`config.mk`:
```
export PLATFORM = asap7
export DESIGN_NAME = hub75_rx_flat
export DESIGN_NICKNAME = d
export VERILOG_FILES = /design/src/rtl/hub75_pkg.sv /design/src/rtl/hub75_rx_if.sv /design/src/rtl/hub75_edge_sync.sv /design/src/rtl/hub75_rx.sv /design/src/flat_wrapper.sv
export SDC_FILE = /design/constraint.sdc
export NUM_CORES = 2
export LEC_CHECK = 0
export BUFFER_PORTS_ARGS = -buffer_cell BUFx3_ASAP7_75t_R
export CAP_MARGIN = 20
export CORE_ASPECT_RATIO = 1.4
export CORE_MARGIN = 2
export CORE_UTILIZATION = 60
export CORNER = BC
export CTS_BUF_LIST = BUFx4_ASAP7_75t_R BUFx8_ASAP7_75t_R BUFx16f_ASAP7_75t_R
export CTS_CLUSTER_DIAMETER = 5
export DETAILED_ROUTE_END_ITERATION = 10
export GPL_TIMING_DRIVEN = 1
export MAX_ROUTING_LAYER = M5
export PLACE_DENSITY = 0.79
export SLEW_MARGIN = 20
export SYNTH_ARGS = -nofsm -noshare
export SYNTH_HDL_FRONTEND = slang
export SYNTH_SLANG_ARGS = --single-unit
```
`constraint.sdc`:
```
# times in ps, capacitances in fF
create_clock -name clk -period 2280 [get_ports clk]
set_input_delay 114 -clock clk [delete_from_list [all_inputs] [get_ports clk]]
set_output_delay 114 -clock clk [all_outputs]
set_load 10 [all_outputs]
```
`src/rtl/hub75_pkg.sv`:
```
// Shared constants, types and helpers for the HUB75 receiver.
package hub75_pkg;

    localparam int unsigned COLS_DEF     = 64;
    localparam int unsigned ROW_BITS_DEF = 5;

    localparam logic HALF_TOP    = 1'b0;
    localparam logic HALF_BOTTOM = 1'b1;

    typedef enum logic {
        ST_IDLE   = 1'b0,
        ST_COMMIT = 1'b1
    } state_t;

    // Frame-buffer address is {half, row, col}.
    function automatic int unsigned wr_addr_width(input int unsigned cols,
                                                  input int unsigned row_bits);
        return 1 + row_bits + $clog2(cols);
    endfunction

endpackage

```
`src/rtl/hub75_rx_if.sv`:
```
// Frame-buffer write port driven by the HUB75 receiver.
interface hub75_rx_if #(
    parameter int unsigned COLS     = hub75_pkg::COLS_DEF,
    parameter int unsigned ROW_BITS = hub75_pkg::ROW_BITS_DEF
);
    import hub75_pkg::*;

    localparam int unsigned AW = wr_addr_width(COLS, ROW_BITS);

    logic          wr_en;
    logic [AW-1:0] wr_addr;
    logic [2:0]    wr_data;
    logic          row_done;

    modport master (output wr_en, wr_addr, wr_data, row_done);
    modport slave  (input  wr_en, wr_addr, wr_data, row_done);

endinterface

```
`src/rtl/hub75_edge_sync.sv`:
```
// Multi-stage input synchronizer with optional rising-edge detection.
module hub75_edge_sync #(
    parameter int unsigned WIDTH  = 1,
    parameter int unsigned STAGES = 2,
    parameter bit          EDGE   = 1'b1
) (
    input  logic             clk,
    input  logic             rst,
    input  logic [WIDTH-1:0] d,
    output logic [WIDTH-1:0] q,
    output logic [WIDTH-1:0] rise_c
);

    logic [WIDTH-1:0] chain [STAGES];

    always_ff @(posedge clk or posedge rst) begin
        if (rst) begin
            for (int unsigned i = 0; i < STAGES; i++) chain[i] <= '0;
        end else begin
            chain[0] <= d;
            for (int unsigned i = 1; i < STAGES; i++) chain[i] <= chain[i-1];
        end
    end

    assign q = chain[STAGES-1];

    generate
        if (EDGE) begin : g_edge
            logic [WIDTH-1:0] prev;

            always_ff @(posedge clk or posedge rst) begin
                if (rst) prev <= '0;
                else     prev <= q;
            end

            assign rise_c = q & ~prev;
        end else begin : g_no_edge
            assign rise_c = '0;
        end
    endgenerate

endmodule

```
`src/rtl/hub75_rx.sv`:
```
// HUB75 panel-side receiver: rebuilds shifted rows and commits them to a frame buffer on latch.
// Optional statistics counters are enabled with HUB75_RX_STATS_EN.
module hub75_rx
    import hub75_pkg::*;
#(
    parameter int unsigned COLS        = COLS_DEF,
    parameter int unsigned ROW_BITS    = ROW_BITS_DEF,
    parameter int unsigned SYNC_STAGES = 2
) (
    input  logic                clk,
    input  logic                rst,
    input  logic [2:0]          in_RGB0,
    input  logic [2:0]          in_RGB1,
    input  logic                in_SCREEN_CLOCK,
    input  logic [ROW_BITS-1:0] in_ABCDE,
    input  logic                in_LATCH,
    input  logic                in_nOE,
    hub75_rx_if.master          fb,
    output logic                out_BUSY,
    output logic                out_LIT,
    output logic                out_LEN_ERR,
    output logic                out_OVERRUN
`ifdef HUB75_RX_STATS_EN
    ,
    output logic [15:0]         out_LATCH_CNT,
    output logic [7:0]          out_LEN_ERR_CNT,
    output logic [7:0]          out_OVERRUN_CNT
`endif
);

    localparam int unsigned CB    = $clog2(COLS);
    localparam int unsigned CNT_W = $clog2(COLS + 2);
    localparam int unsigned IDX_W = $clog2(2 * COLS);
    localparam int unsigned DW    = 3 + 3 + ROW_BITS + 1;
    localparam logic [IDX_W-1:0] LAST = IDX_W'(2 * COLS - 1);

    logic [1:0]          unused_ctl_q;
    logic [1:0]          ctl_rise;
    logic [DW-1:0]       data_s;
    logic [DW-1:0]       unused_data_rise;
    logic                sclk_rise, latch_rise;
    logic [2:0]          rgb0_s, rgb1_s;
    logic [ROW_BITS-1:0] abcde_s;
    logic                noe_s;

    hub75_edge_sync #(.WIDTH(2), .STAGES(SYNC_STAGES), .EDGE(1'b1)) u_ctl_sync (
        .clk    (clk),
        .rst    (rst),
        .d      ({in_LATCH, in_SCREEN_CLOCK}),
        .q      (unused_ctl_q),
        .rise_c (ctl_rise)
    );

    hub75_edge_sync #(.WIDTH(DW), .STAGES(SYNC_STAGES), .EDGE(1'b0)) u_data_sync (
        .clk    (clk),
        .rst    (rst),
        .d      ({in_nOE, in_ABCDE, in_RGB1, in_RGB0}),
        .q      (data_s),
        .rise_c (unused_data_rise)
    );

    assign sclk_rise  = ctl_rise[0];
    assign latch_rise = ctl_rise[1];
    assign rgb0_s     = data_s[2:0];
    assign rgb1_s     = data_s[5:3];
    assign abcde_s    = data_s[6 +: ROW_BITS];
    assign noe_s      = data_s[DW-1];

    state_t                   state;
    logic [COLS-1:0][2:0]     sh_top, sh_bot, sh_top_nxt, sh_bot_nxt;
    logic [COLS-1:0][2:0]     hold_top, hold_bot;
    logic [CNT_W-1:0]         col_cnt, cnt_inc;
    logic [IDX_W-1:0]         wr_idx, nxt_idx;
    logic [ROW_BITS-1:0]      row_q, nxt_row;
    logic [CB-1:0]            nxt_col;
    logic                     nxt_bottom, len_bad, accept;
    logic [2:0]               nxt_data;
    logic [CB+ROW_BITS:0]     nxt_addr;

    // Column shift: new pixel enters at the far end, everything moves toward column 0.
    always_comb begin
        sh_top_nxt = sh_top;
        sh_bot_nxt = sh_bot;
        cnt_inc    = col_cnt;
        if (sclk_rise) begin
            for (int unsigned i = 0; i < COLS - 1; i++) begin
                sh_top_nxt[i] = sh_top[i+1];
                sh_bot_nxt[i] = sh_bot[i+1];
            end
            sh_top_nxt[COLS-1] = rgb0_s;
            sh_bot_nxt[COLS-1] = rgb1_s;
            if (col_cnt != CNT_W'(COLS + 1)) cnt_inc = col_cnt + CNT_W'(1);
        end
        len_bad = (cnt_inc != CNT_W'(COLS));
        accept  = latch_rise && (state == ST_IDLE);
    end

    // Next write to present; on an accepted latch it reads the value being captured into hold.
    always_comb begin
        nxt_idx    = (state == ST_IDLE) ? '0 : wr_idx + IDX_W'(1);
        nxt_bottom = (nxt_idx >= IDX_W'(COLS));
        nxt_col    = nxt_bottom ? CB'(nxt_idx - IDX_W'(COLS)) : CB'(nxt_idx);
        nxt_row    = (state == ST_IDLE) ? abcde_s : row_q;
        if (state == ST_IDLE) nxt_data = nxt_bottom ? sh_bot_nxt[nxt_col] : sh_top_nxt[nxt_col];
        else                  nxt_data = nxt_bottom ? hold_bot[nxt_col]   : hold_top[nxt_col];
        nxt_addr = {(nxt_bottom ? HALF_BOTTOM : HALF_TOP), nxt_row, nxt_col};
    end

    always_ff @(posedge clk or posedge rst) begin
        if (rst) begin
            state       <= ST_IDLE;
            sh_top      <= '0;
            sh_bot      <= '0;
            hold_top    <= '0;
            hold_bot    <= '0;
            col_cnt     <= '0;
            wr_idx      <= '0;
            row_q       <= '0;
            fb.wr_en    <= 1'b0;
            fb.wr_addr  <= '0;
            fb.wr_data  <= '0;
            fb.row_done <= 1'b0;
            out_BUSY    <= 1'b0;
            out_LIT     <= 1'b0;
            out_LEN_ERR <= 1'b0;
            out_OVERRUN <= 1'b0;
        end else begin
            sh_top      <= sh_top_nxt;
            sh_bot      <= sh_bot_nxt;
            col_cnt     <= accept ? '0 : cnt_inc;
            out_LIT     <= ~noe_s;
            out_LEN_ERR <= 1'b0;
            out_OVERRUN <= 1'b0;
            case (state)
                ST_IDLE: begin
                    if (latch_rise) begin
                        hold_top    <= sh_top_nxt;
                        hold_bot    <= sh_bot_nxt;
                        row_q       <= abcde_s;
                        out_LEN_ERR <= len_bad;
                        state       <= ST_COMMIT;
                        out_BUSY    <= 1'b1;
                        wr_idx      <= nxt_idx;
                        fb.wr_en    <= 1'b1;
                        fb.wr_addr  <= nxt_addr;
                        fb.wr_data  <= nxt_data;
                        fb.row_done <= (nxt_idx == LAST);
                    end
                end
                ST_COMMIT: begin
                    // A latch during a commit is dropped; hold and col_cnt stay as they are.
                    out_OVERRUN <= latch_rise;
                    if (wr_idx == LAST) begin
                        state       <= ST_IDLE;
                        out_BUSY    <= 1'b0;
                        fb.wr_en    <= 1'b0;
                        fb.wr_addr  <= '0;
                        fb.wr_data  <= '0;
                        fb.row_done <= 1'b0;
                    end else begin
                        wr_idx      <= nxt_idx;
                        fb.wr_en    <= 1'b1;
                        fb.wr_addr  <= nxt_addr;
                        fb.wr_data  <= nxt_data;
                        fb.row_done <= (nxt_idx == LAST);
                    end
                end
                default: state <= ST_IDLE;
            endcase
        end
    end

`ifdef HUB75_RX_STATS_EN
    always_ff @(posedge clk or posedge rst) begin
        if (rst) begin
            out_LATCH_CNT   <= '0;
            out_LEN_ERR_CNT <= '0;
            out_OVERRUN_CNT <= '0;
        end else begin
            if (accept) out_LATCH_CNT <= out_LATCH_CNT + 16'd1;
            if (accept && len_bad && out_LEN_ERR_CNT != 8'hFF)
                out_LEN_ERR_CNT <= out_LEN_ERR_CNT + 8'd1;
            if (latch_rise && state == ST_COMMIT && out_OVERRUN_CNT != 8'hFF)
                out_OVERRUN_CNT <= out_OVERRUN_CNT + 8'd1;
        end
    end
`endif

endmodule
```
`src/flat_wrapper.sv`:
```
// flat-port wrapper written by rule: the top's interface ports become plain ports
module hub75_rx_flat import hub75_pkg::*;
#(
    parameter int unsigned COLS        = COLS_DEF,
    parameter int unsigned ROW_BITS    = ROW_BITS_DEF,
    parameter int unsigned SYNC_STAGES = 2
)
  (clk, rst, in_RGB0, in_RGB1, in_SCREEN_CLOCK, in_ABCDE, in_LATCH, in_nOE, out_BUSY, out_LIT, out_LEN_ERR, out_OVERRUN, fb_wr_en, fb_wr_addr, fb_wr_data, fb_row_done);
  hub75_rx_if #(.COLS(COLS), .ROW_BITS(ROW_BITS)) fb_i ();
  input  logic clk;
  input  logic rst;
  input  logic [2:0] in_RGB0;
  input  logic [2:0] in_RGB1;
  input  logic in_SCREEN_CLOCK;
  input  logic [ROW_BITS-1:0] in_ABCDE;
  input  logic in_LATCH;
  input  logic in_nOE;
  output logic out_BUSY;
  output logic out_LIT;
  output logic out_LEN_ERR;
  output logic out_OVERRUN;
  output wire logic [$bits(fb_i.wr_en)-1:0] fb_wr_en;
  output wire logic [$bits(fb_i.wr_addr)-1:0] fb_wr_addr;
  output wire logic [$bits(fb_i.wr_data)-1:0] fb_wr_data;
  output wire logic [$bits(fb_i.row_done)-1:0] fb_row_done;
  assign fb_wr_en = fb_i.wr_en;
  assign fb_wr_addr = fb_i.wr_addr;
  assign fb_wr_data = fb_i.wr_data;
  assign fb_row_done = fb_i.row_done;
  hub75_rx #(.COLS(COLS), .ROW_BITS(ROW_BITS), .SYNC_STAGES(SYNC_STAGES)) u_core (.clk(clk), .rst(rst), .in_RGB0(in_RGB0), .in_RGB1(in_RGB1), .in_SCREEN_CLOCK(in_SCREEN_CLOCK), .in_ABCDE(in_ABCDE), .in_LATCH(in_LATCH), .in_nOE(in_nOE), .fb(fb_i), .out_BUSY(out_BUSY), .out_LIT(out_LIT), .out_LEN_ERR(out_LEN_ERR), .out_OVERRUN(out_OVERRUN));
endmodule
```
After elaboration in Yosys (flattened, before gate mapping)

Index checks and enable logic that the tools add are counted.

Bits in registers: 839
Input bits: 16
Output and inout bits: 21

$add $sub $neg: 3
Magnitude comparators: 2
Eq/ne operators: 7
Mux-type cells: 42
Bitwise logic cells: 4
Reductions and logical operators: 4

Operator list:

| kind                                                                         | number |
|---|---|
| 192-bit two-way mux                                                          | 2 |
| 3-bit binary-select mux with 6-bit select                                    | 4 |
| 7-bit two-way mux                                                            | 6 |
| 3-bit two-way mux                                                            | 9 |
| 12-bit two-way mux                                                           | 2 |
| 12-bit case mux with 2 select lines                                          | 1 |
| 7-bit by 1-bit adder with 7-bit output, second input constant                | 2 |
| 7-bit == test, second input constant                                         | 2 |
| 7-bit != test, second input constant                                         | 2 |
| 7-bit case mux with 2 select lines                                           | 1 |
| 1-bit two-way mux                                                            | 10 |
| 1-bit case mux with 2 select lines                                           | 4 |
| 7-bit greater-or-equal comparator, second input constant                     | 1 |
| 6-bit by 7-bit less-than comparator with 1-bit output, second input constant | 1 |
| 6-bit two-way mux                                                            | 1 |
| 3-bit case mux with 2 select lines                                           | 1 |
| 2-bit AND reduction                                                          | 3 |
| 6-bit by 1-bit subtractor with 6-bit output, second input constant           | 1 |
| 5-bit two-way mux                                                            | 1 |
| 2-bit != test, second input constant                                         | 2 |
| 2-bit bitwise AND                                                            | 1 |
| 2-bit by 1-bit != test with 1-bit output, second input constant              | 1 |
| 1-bit NOT                                                                    | 2 |
| 2-bit NOT                                                                    | 1 |
| 1-bit logical AND                                                            | 1 |

Logic depth before layout (Yosys ltp)

Depth in word-level cells: 10
Mapped depth: 12
Gate-level depth less buffers: 8

Modules after synthesis

A second synthesis with hierarchy kept.

Cell total of the unflattened synthesis: 3,625
Area total of the unflattened synthesis: 564.319 µm²

Modules (own cells, without submodules):

| module                               | instances | cells an instance | area an instance (µm²) |
|---|---|---|---|
| hub75_rx                             | 1         | 3,534             | 548.514 |
| hub75_edge_sync (u_core.u_data_sync) | 1         | 75                | 12.758 |
| hub75_edge_sync (u_core.u_ctl_sync)  | 1         | 16                | 3.047 |

Worst setup path after synthesis

No wires, ideal clock.

Kind: register to register
Start: register u_core.wr_idx[1]
End: register u_core.fb.wr_data[0] (netlist name)
Library setup time: 14.7 ps
Arrival time: 257.1 ps
Data required time: 2,265.3 ps
Slack: 2,008.2 ps
Stages on the path, launching flop included: 11
Path buffers: 3
Clock period less this slack: 271.8 ps
Path through: DFFASRHQNx1 -> BUFx6f -> BUFx2 -> BUFx2 -> OR4x1 -> AND3x1 -> OR4x1 -> AO21x1 -> OA221x2 -> OAI21x1 -> AO31x2

Word-level cells in the longest chain between the ends: 10
Elaborated cells between the ends (all ways): 20
Those cells by class: add/sub (2); order compare (1); eq/ne (1); mux (16)

RTL lines:

| what                                                                                             | RTL line                         | RTL |
|---|---|---|
| from (decl)                                                                                      | hub75_rx.sv:73                   | `logic [IDX_W-1:0] wr_idx, nxt_idx;` |
| from (signal assigned)                                                                           | hub75_rx.sv:143                  | `wr_idx <= nxt_idx;` |
| from (signal assigned)                                                                           | hub75_rx.sv:161                  | `wr_idx <= nxt_idx;` |
| 7-bit by 1-bit adder with 7-bit output                                                           | hub75_rx.sv:100                  | `nxt_idx = (state == ST_IDLE) ? '0 : wr_idx + IDX_W'(1);` |
| 7-bit two-way mux                                                                                | hub75_rx.sv:100                  |  |
| 6-bit by 1-bit subtractor with 6-bit output or 7-bit greater-or-equal comparator (tied branches) | hub75_rx.sv:102, hub75_rx.sv:101 |  |
| 6-bit two-way mux                                                                                | hub75_rx.sv:102                  | `nxt_col = nxt_bottom ? CB'(nxt_idx - IDX_W'(COLS)) : CB'(nxt_idx);` |
| 3-bit binary-select mux with 6-bit select, on equally long branches                              | hub75_rx.sv:104, hub75_rx.sv:105 |  |
| 3-bit two-way mux, on equally long branches (2 in series)                                        | hub75_rx.sv:104, hub75_rx.sv:105 |  |
| 3-bit two-way mux                                                                                | hub75_rx.sv:104                  | `if (state == ST_IDLE) nxt_data = nxt_bottom ? sh_bot_nxt[nxt_col] : sh_top_nxt[nxt_col];` |
| 3-bit two-way mux, on equally long branches                                                      | hub75_rx.sv:153, hub75_rx.sv:136 |  |
| 3-bit case mux with 2 select lines *                                                             | hub75_rx.sv:134                  | `case (state)` |

Every way passes the cells marked *; elsewhere a longest branch is shown, timed or not. The select of a mux whose other input is x is not followed.
A chain may end at the register's enable or synchronous reset.

Worst setup path in the final report

Start: register u_core.state
End: register u_core.fb.wr_data[2] (netlist name)

Word-level cells in the longest chain between the ends: 9
Elaborated cells between the ends (all ways): 20
Those cells by class: add/sub (1); order compare (1); eq/ne (1); mux (16); bitwise (1)

RTL lines:

| what                                                                                             | RTL line                         | RTL |
|---|---|---|
| from (decl)                                                                                      | hub75_rx.sv:69                   | `state_t state;` |
| from (signal assigned)                                                                           | hub75_rx.sv:111                  | `state <= ST_IDLE;` |
| from (signal assigned)                                                                           | hub75_rx.sv:141                  | `state <= ST_COMMIT;` |
| from (signal assigned)                                                                           | hub75_rx.sv:154                  | `state <= ST_IDLE;` |
| 7-bit two-way mux                                                                                | hub75_rx.sv:100                  |  |
| 6-bit by 1-bit subtractor with 6-bit output or 7-bit greater-or-equal comparator (tied branches) | hub75_rx.sv:102, hub75_rx.sv:101 |  |
| 6-bit two-way mux                                                                                | hub75_rx.sv:102                  |  |
| 3-bit binary-select mux with 6-bit select, on equally long branches                              | hub75_rx.sv:104, hub75_rx.sv:105 |  |
| 3-bit two-way mux, on equally long branches (2 in series)                                        | hub75_rx.sv:104, hub75_rx.sv:105 |  |
| 3-bit two-way mux                                                                                | hub75_rx.sv:104                  |  |
| 3-bit two-way mux, on equally long branches                                                      | hub75_rx.sv:153, hub75_rx.sv:136 |  |
| 3-bit case mux with 2 select lines                                                               | hub75_rx.sv:134                  |  |

Parallel ways exist; a longest one is shown, timed or not. The select of a mux whose other input is x is not followed.

==> metrics.txt <==
Detailed Place HPWL 6710 um; IO Pins 37; PortBufs 36; Layout area overhead 13.37%; row count 134; GP Congestion just over 0.6; WL/cell 2.533 um; Setup Skew ~9.6 ps; startpoint types flop; critical path's slowest cell NAND2x2; Slew Limit Fails 25; Internal between 1.5 and 2 mW; Switch Pwr 1.031 mW; RR Startpoint u_core.state$_DFF_PP0_; run status finished with violations; vias in the first global route ~33000; CTS tree built; Die Y-Extent around 40 um; register share of total power between 30% and 40%; later-pin clock latency in the skew report around 83 ps; Pre-Repair DR Iteration Count 6; cells along the critical path INVx3 > BUFx6f > NAND2x2 > BUFx3 > AOI211x1 > AO21x1 > OA22x2 > AND3x1 > OR4x1 > AO31x2; Clk network pwr share around a quarter; register area share after synthesis a little under three fifths; share of cells above drive strength 1 a little under a tenth; final worst-path cycle share between 20% and 30%; Post-Synthesis Cell Area about 570 um^2; post-route ant nets 0; Critical Path RT ~2400 ps; WP data arrival about 720 ps; number of library cell types mapped by synthesis 44; cell family with most CP delay buffers and inverters; Worst Hold Launch u_core.u_data_sync.q[11]$_DFF_PP0_; # DRC 0; PD cells about 4300 nW/um^2; Crit Path Class flop to flop; worst path buffer plus inverter count 3; FMAX about 1.5 GHz; worst vdd ir 1.730 mV; Diodes inserted 0; failing checks max-slew violations; Net Sw Frac approximately 37%; syn_area_per_cell 0.1623 um^2; crit path max fanout 98; cts hold-fix bufs 0; most frequent cells in the layout 839 x DFFASRHQNx1, 839 x TIEHIx1, 539 x AND3x1; postcts setup bufs 0; R2R Path End u_core.fb.wr_data[2]$_DFFE_PP0P_; leakage around 300 nW; Post-CTS Resized 0; Final setup viols 0; MaxCap Viol Count 0; first-pass GRT wire length about 18000 um; largest net degree at the start of global routing roughly 170; FFs w/ async S/R, synth 100.0%; Period minus WS final about 650 ps; Final #Nets 4195; DR iter-0 viols between 1000 and 1500; final setup TNS 0 ps; clock root buffer BUFx8; hold crit path type flop to flop; Critical Path Sink u_core.fb.wr_data[2]$_DFFE_PP0P_; Yosys Warn Count 1; core area roughly 940 um^2; total track usage between 10% and 20%; final wirelength ~12000 um; CP Launch Point u_core.state$_DFF_PP0_; Worst-path clk slew 11 ps; die area around 1200 um^2; critical path depth 10; clk buf depth 3; combinational share of power ~40%; H-Tree Depth 3; crit end category flop; Hold Violations, Final 0; Least-Margin Pin Slew roughly 350 ps; total design power roughly 2.8 mW; slowest stage delay, CP between 100 and 150 ps; Initial Util 60.60%; top_reg_cell synth DFFASRHQNx1; CTS buffer count 86; unrepaired setup endpoints after global routing false; Yosys reg bits roughly 840; total gr overflow 0; Reg2Reg Depth 10; Slew HR -8.975%; vias 36940; vias per std cell a little over 8; count of mapped cells out of synthesis approximately 3500; FF-to-FF setup slack 1628 ps; Chip Width around 30 um; clk sinks around 840
-- power by group through the flow --
stage	logic (mW)	registers (mW)	clock network (mW)
6_report	1.10	0.990	0.667
5_1_grt	1.14	0.999	0.690
4_1_cts	1.09	0.988	0.670
3_5_place_dp	1.08	0.997	0
3_3_place_gp	1.07	0.997	0
2_1_floorplan	0.970	1.01	0
-- synthesized netlist by cell type, types with 2 or more instances --
master,number,share of area (%)
OA211x2,24,0.49
AOI21x1,400,8.2
AO32x1,7,0.14
AND2x2,33,0.51
AND3x1,540,8.3
AO22x1,15,0.35
XOR2x2,2,0.056
AOI211x1,29,0.89
OA221x2,4,0.16
AND5x1,3,0.062
OAI22x1,10,0.26
BUFx3,22,0.34
BUFx6f,6,0.15
XNOR2x2,6,0.17
NAND3x1,3,0.085
OR3x1,81,1.2
OR2x2,7,0.11
BUFx2,298,3.8
AO21x1,483,7.4
INVx1,53,0.41
AOI22x1,6,0.15
NOR2x1,394,6.1
NAND2x1,15,0.23
DFFASRHQNx1,839,56
OA22x2,2,0.051
AO31x2,3,0.12
AO221x1,10,0.26
OR4x1,53,0.95
OA21x2,53,0.95
NOR3x2,2,0.10
OAI21x1,41,0.84
NOR3x1,2,0.056
AND4x1,45,0.81
-- worst min path at each step --
| stage | depth (start not counted) | slack [ps] | to |
|---|---|---|---|
| floorplan | 0 | 26 | u_core.out_LIT$_DFF_PP0_ |
| global placement | 0 | 26 | u_core.out_LIT$_DFF_PP0_ |
| detailed placement | 0 | 26 | u_core.out_LIT$_DFF_PP0_ |
| CTS | 1 | 20 | u_core.u_data_sync.chain[23]$_DFF_PP0_ |
| global route | 1 | 19 | u_core.u_data_sync.chain[16]$_DFF_PP0_ |
| finish | 0 | 22 | u_core.out_LIT$_DFF_PP0_ |
-- per-layer routing --
| layer | routed length, um | track usage [%] | vias to the layer above |
|---|---|---|---|
| M1 | - | - | 12770 |
| M2 | 3725 | 26.39 | 21190 |
| M3 | 6214 | 24.72 | 2781 |
| M4 | 1436 | 2.479 | 205 |
| M5 | 251 | 2.194 | 0 |
| M6 | 0 | - | 0 |
| M7 | 0 | - | - |
-- sequential cells by signal, summed over array words and instances, names as in the netlist --
signal / count
u_core.col_cnt: 7
u_core.fb.row_done: 1
u_core.fb.wr_addr: 12
u_core.fb.wr_data: 3
u_core.fb.wr_en: 1
u_core.hold_bot: 192
u_core.hold_top: 192
u_core.out_BUSY: 1
u_core.out_LEN_ERR: 1
u_core.out_LIT: 1
u_core.out_OVERRUN: 1
u_core.row_q: 5
u_core.sh_bot: 192
u_core.sh_top: 192
u_core.state: 1
u_core.u_ctl_sync.chain: 2
u_core.u_ctl_sync.g_edge.prev: 2
u_core.u_ctl_sync.q: 2
u_core.u_data_sync.chain: 12
u_core.u_data_sync.q: 12
u_core.wr_idx: 7
-- cells by family (layout without fill, tap and decap cells) --
kind of cell           count (synthesis)  after routing  synth area share [%]
buffers and inverters                383            296                 4.782
flip-flops                           839            839                 55.96
AO/OA/AOI/OAI                       1088           1088                 20.36
AND/OR/NAND/NOR                     1182           1182                 18.63
XOR/XNOR                               9              9                0.2566
other                                  1            839              0.007697
-- worst register-to-register path: stages (launching register included) --
cell         delay, ps
DFFASRHQNx1        104
INVx3               84
BUFx6f              60
NAND2x2            171
BUFx3               73
AOI211x1            49
AO21x1              21
OA22x2              19
AND3x1              12
OR4x1               32
AO31x2              16
-- cell type report --
class                      count  area, um^2
clock buffer                  97       27.83
clock inverter                65       17.22
fill                        4470       293.5
inverter                      56       2.595
multi-input combinational   2279       223.2
sequential                   839       318.0
tap                          336       9.798
tie                          839       36.70
timing repair buffer          78       8.865
-- per-stage QoR --
| stage | setup slack (ps) | utilization (%) | instance area [um^2] | hold WS (ps) | instances |
|---|---|---|---|---|---|
| after global placement | 1701 | 63.76 | 598.0 | 25.57 | 4423 |
| after global routing | 1658 | 68.70 | 644.3 | 19.24 | 4589 |
| after detailed placement | 1700 | 63.80 | 598.3 | 25.83 | 4424 |
| after floorplan | 543.6 | - | 605.0 | 25.54 | 4340 |
| final | 1628 | 68.70 | 644.3 | 22.03 | 4589 |
| after CTS | 1692 | 68.60 | 643.3 | 19.88 | 4586 |
(Power assumes the default switching activity.)
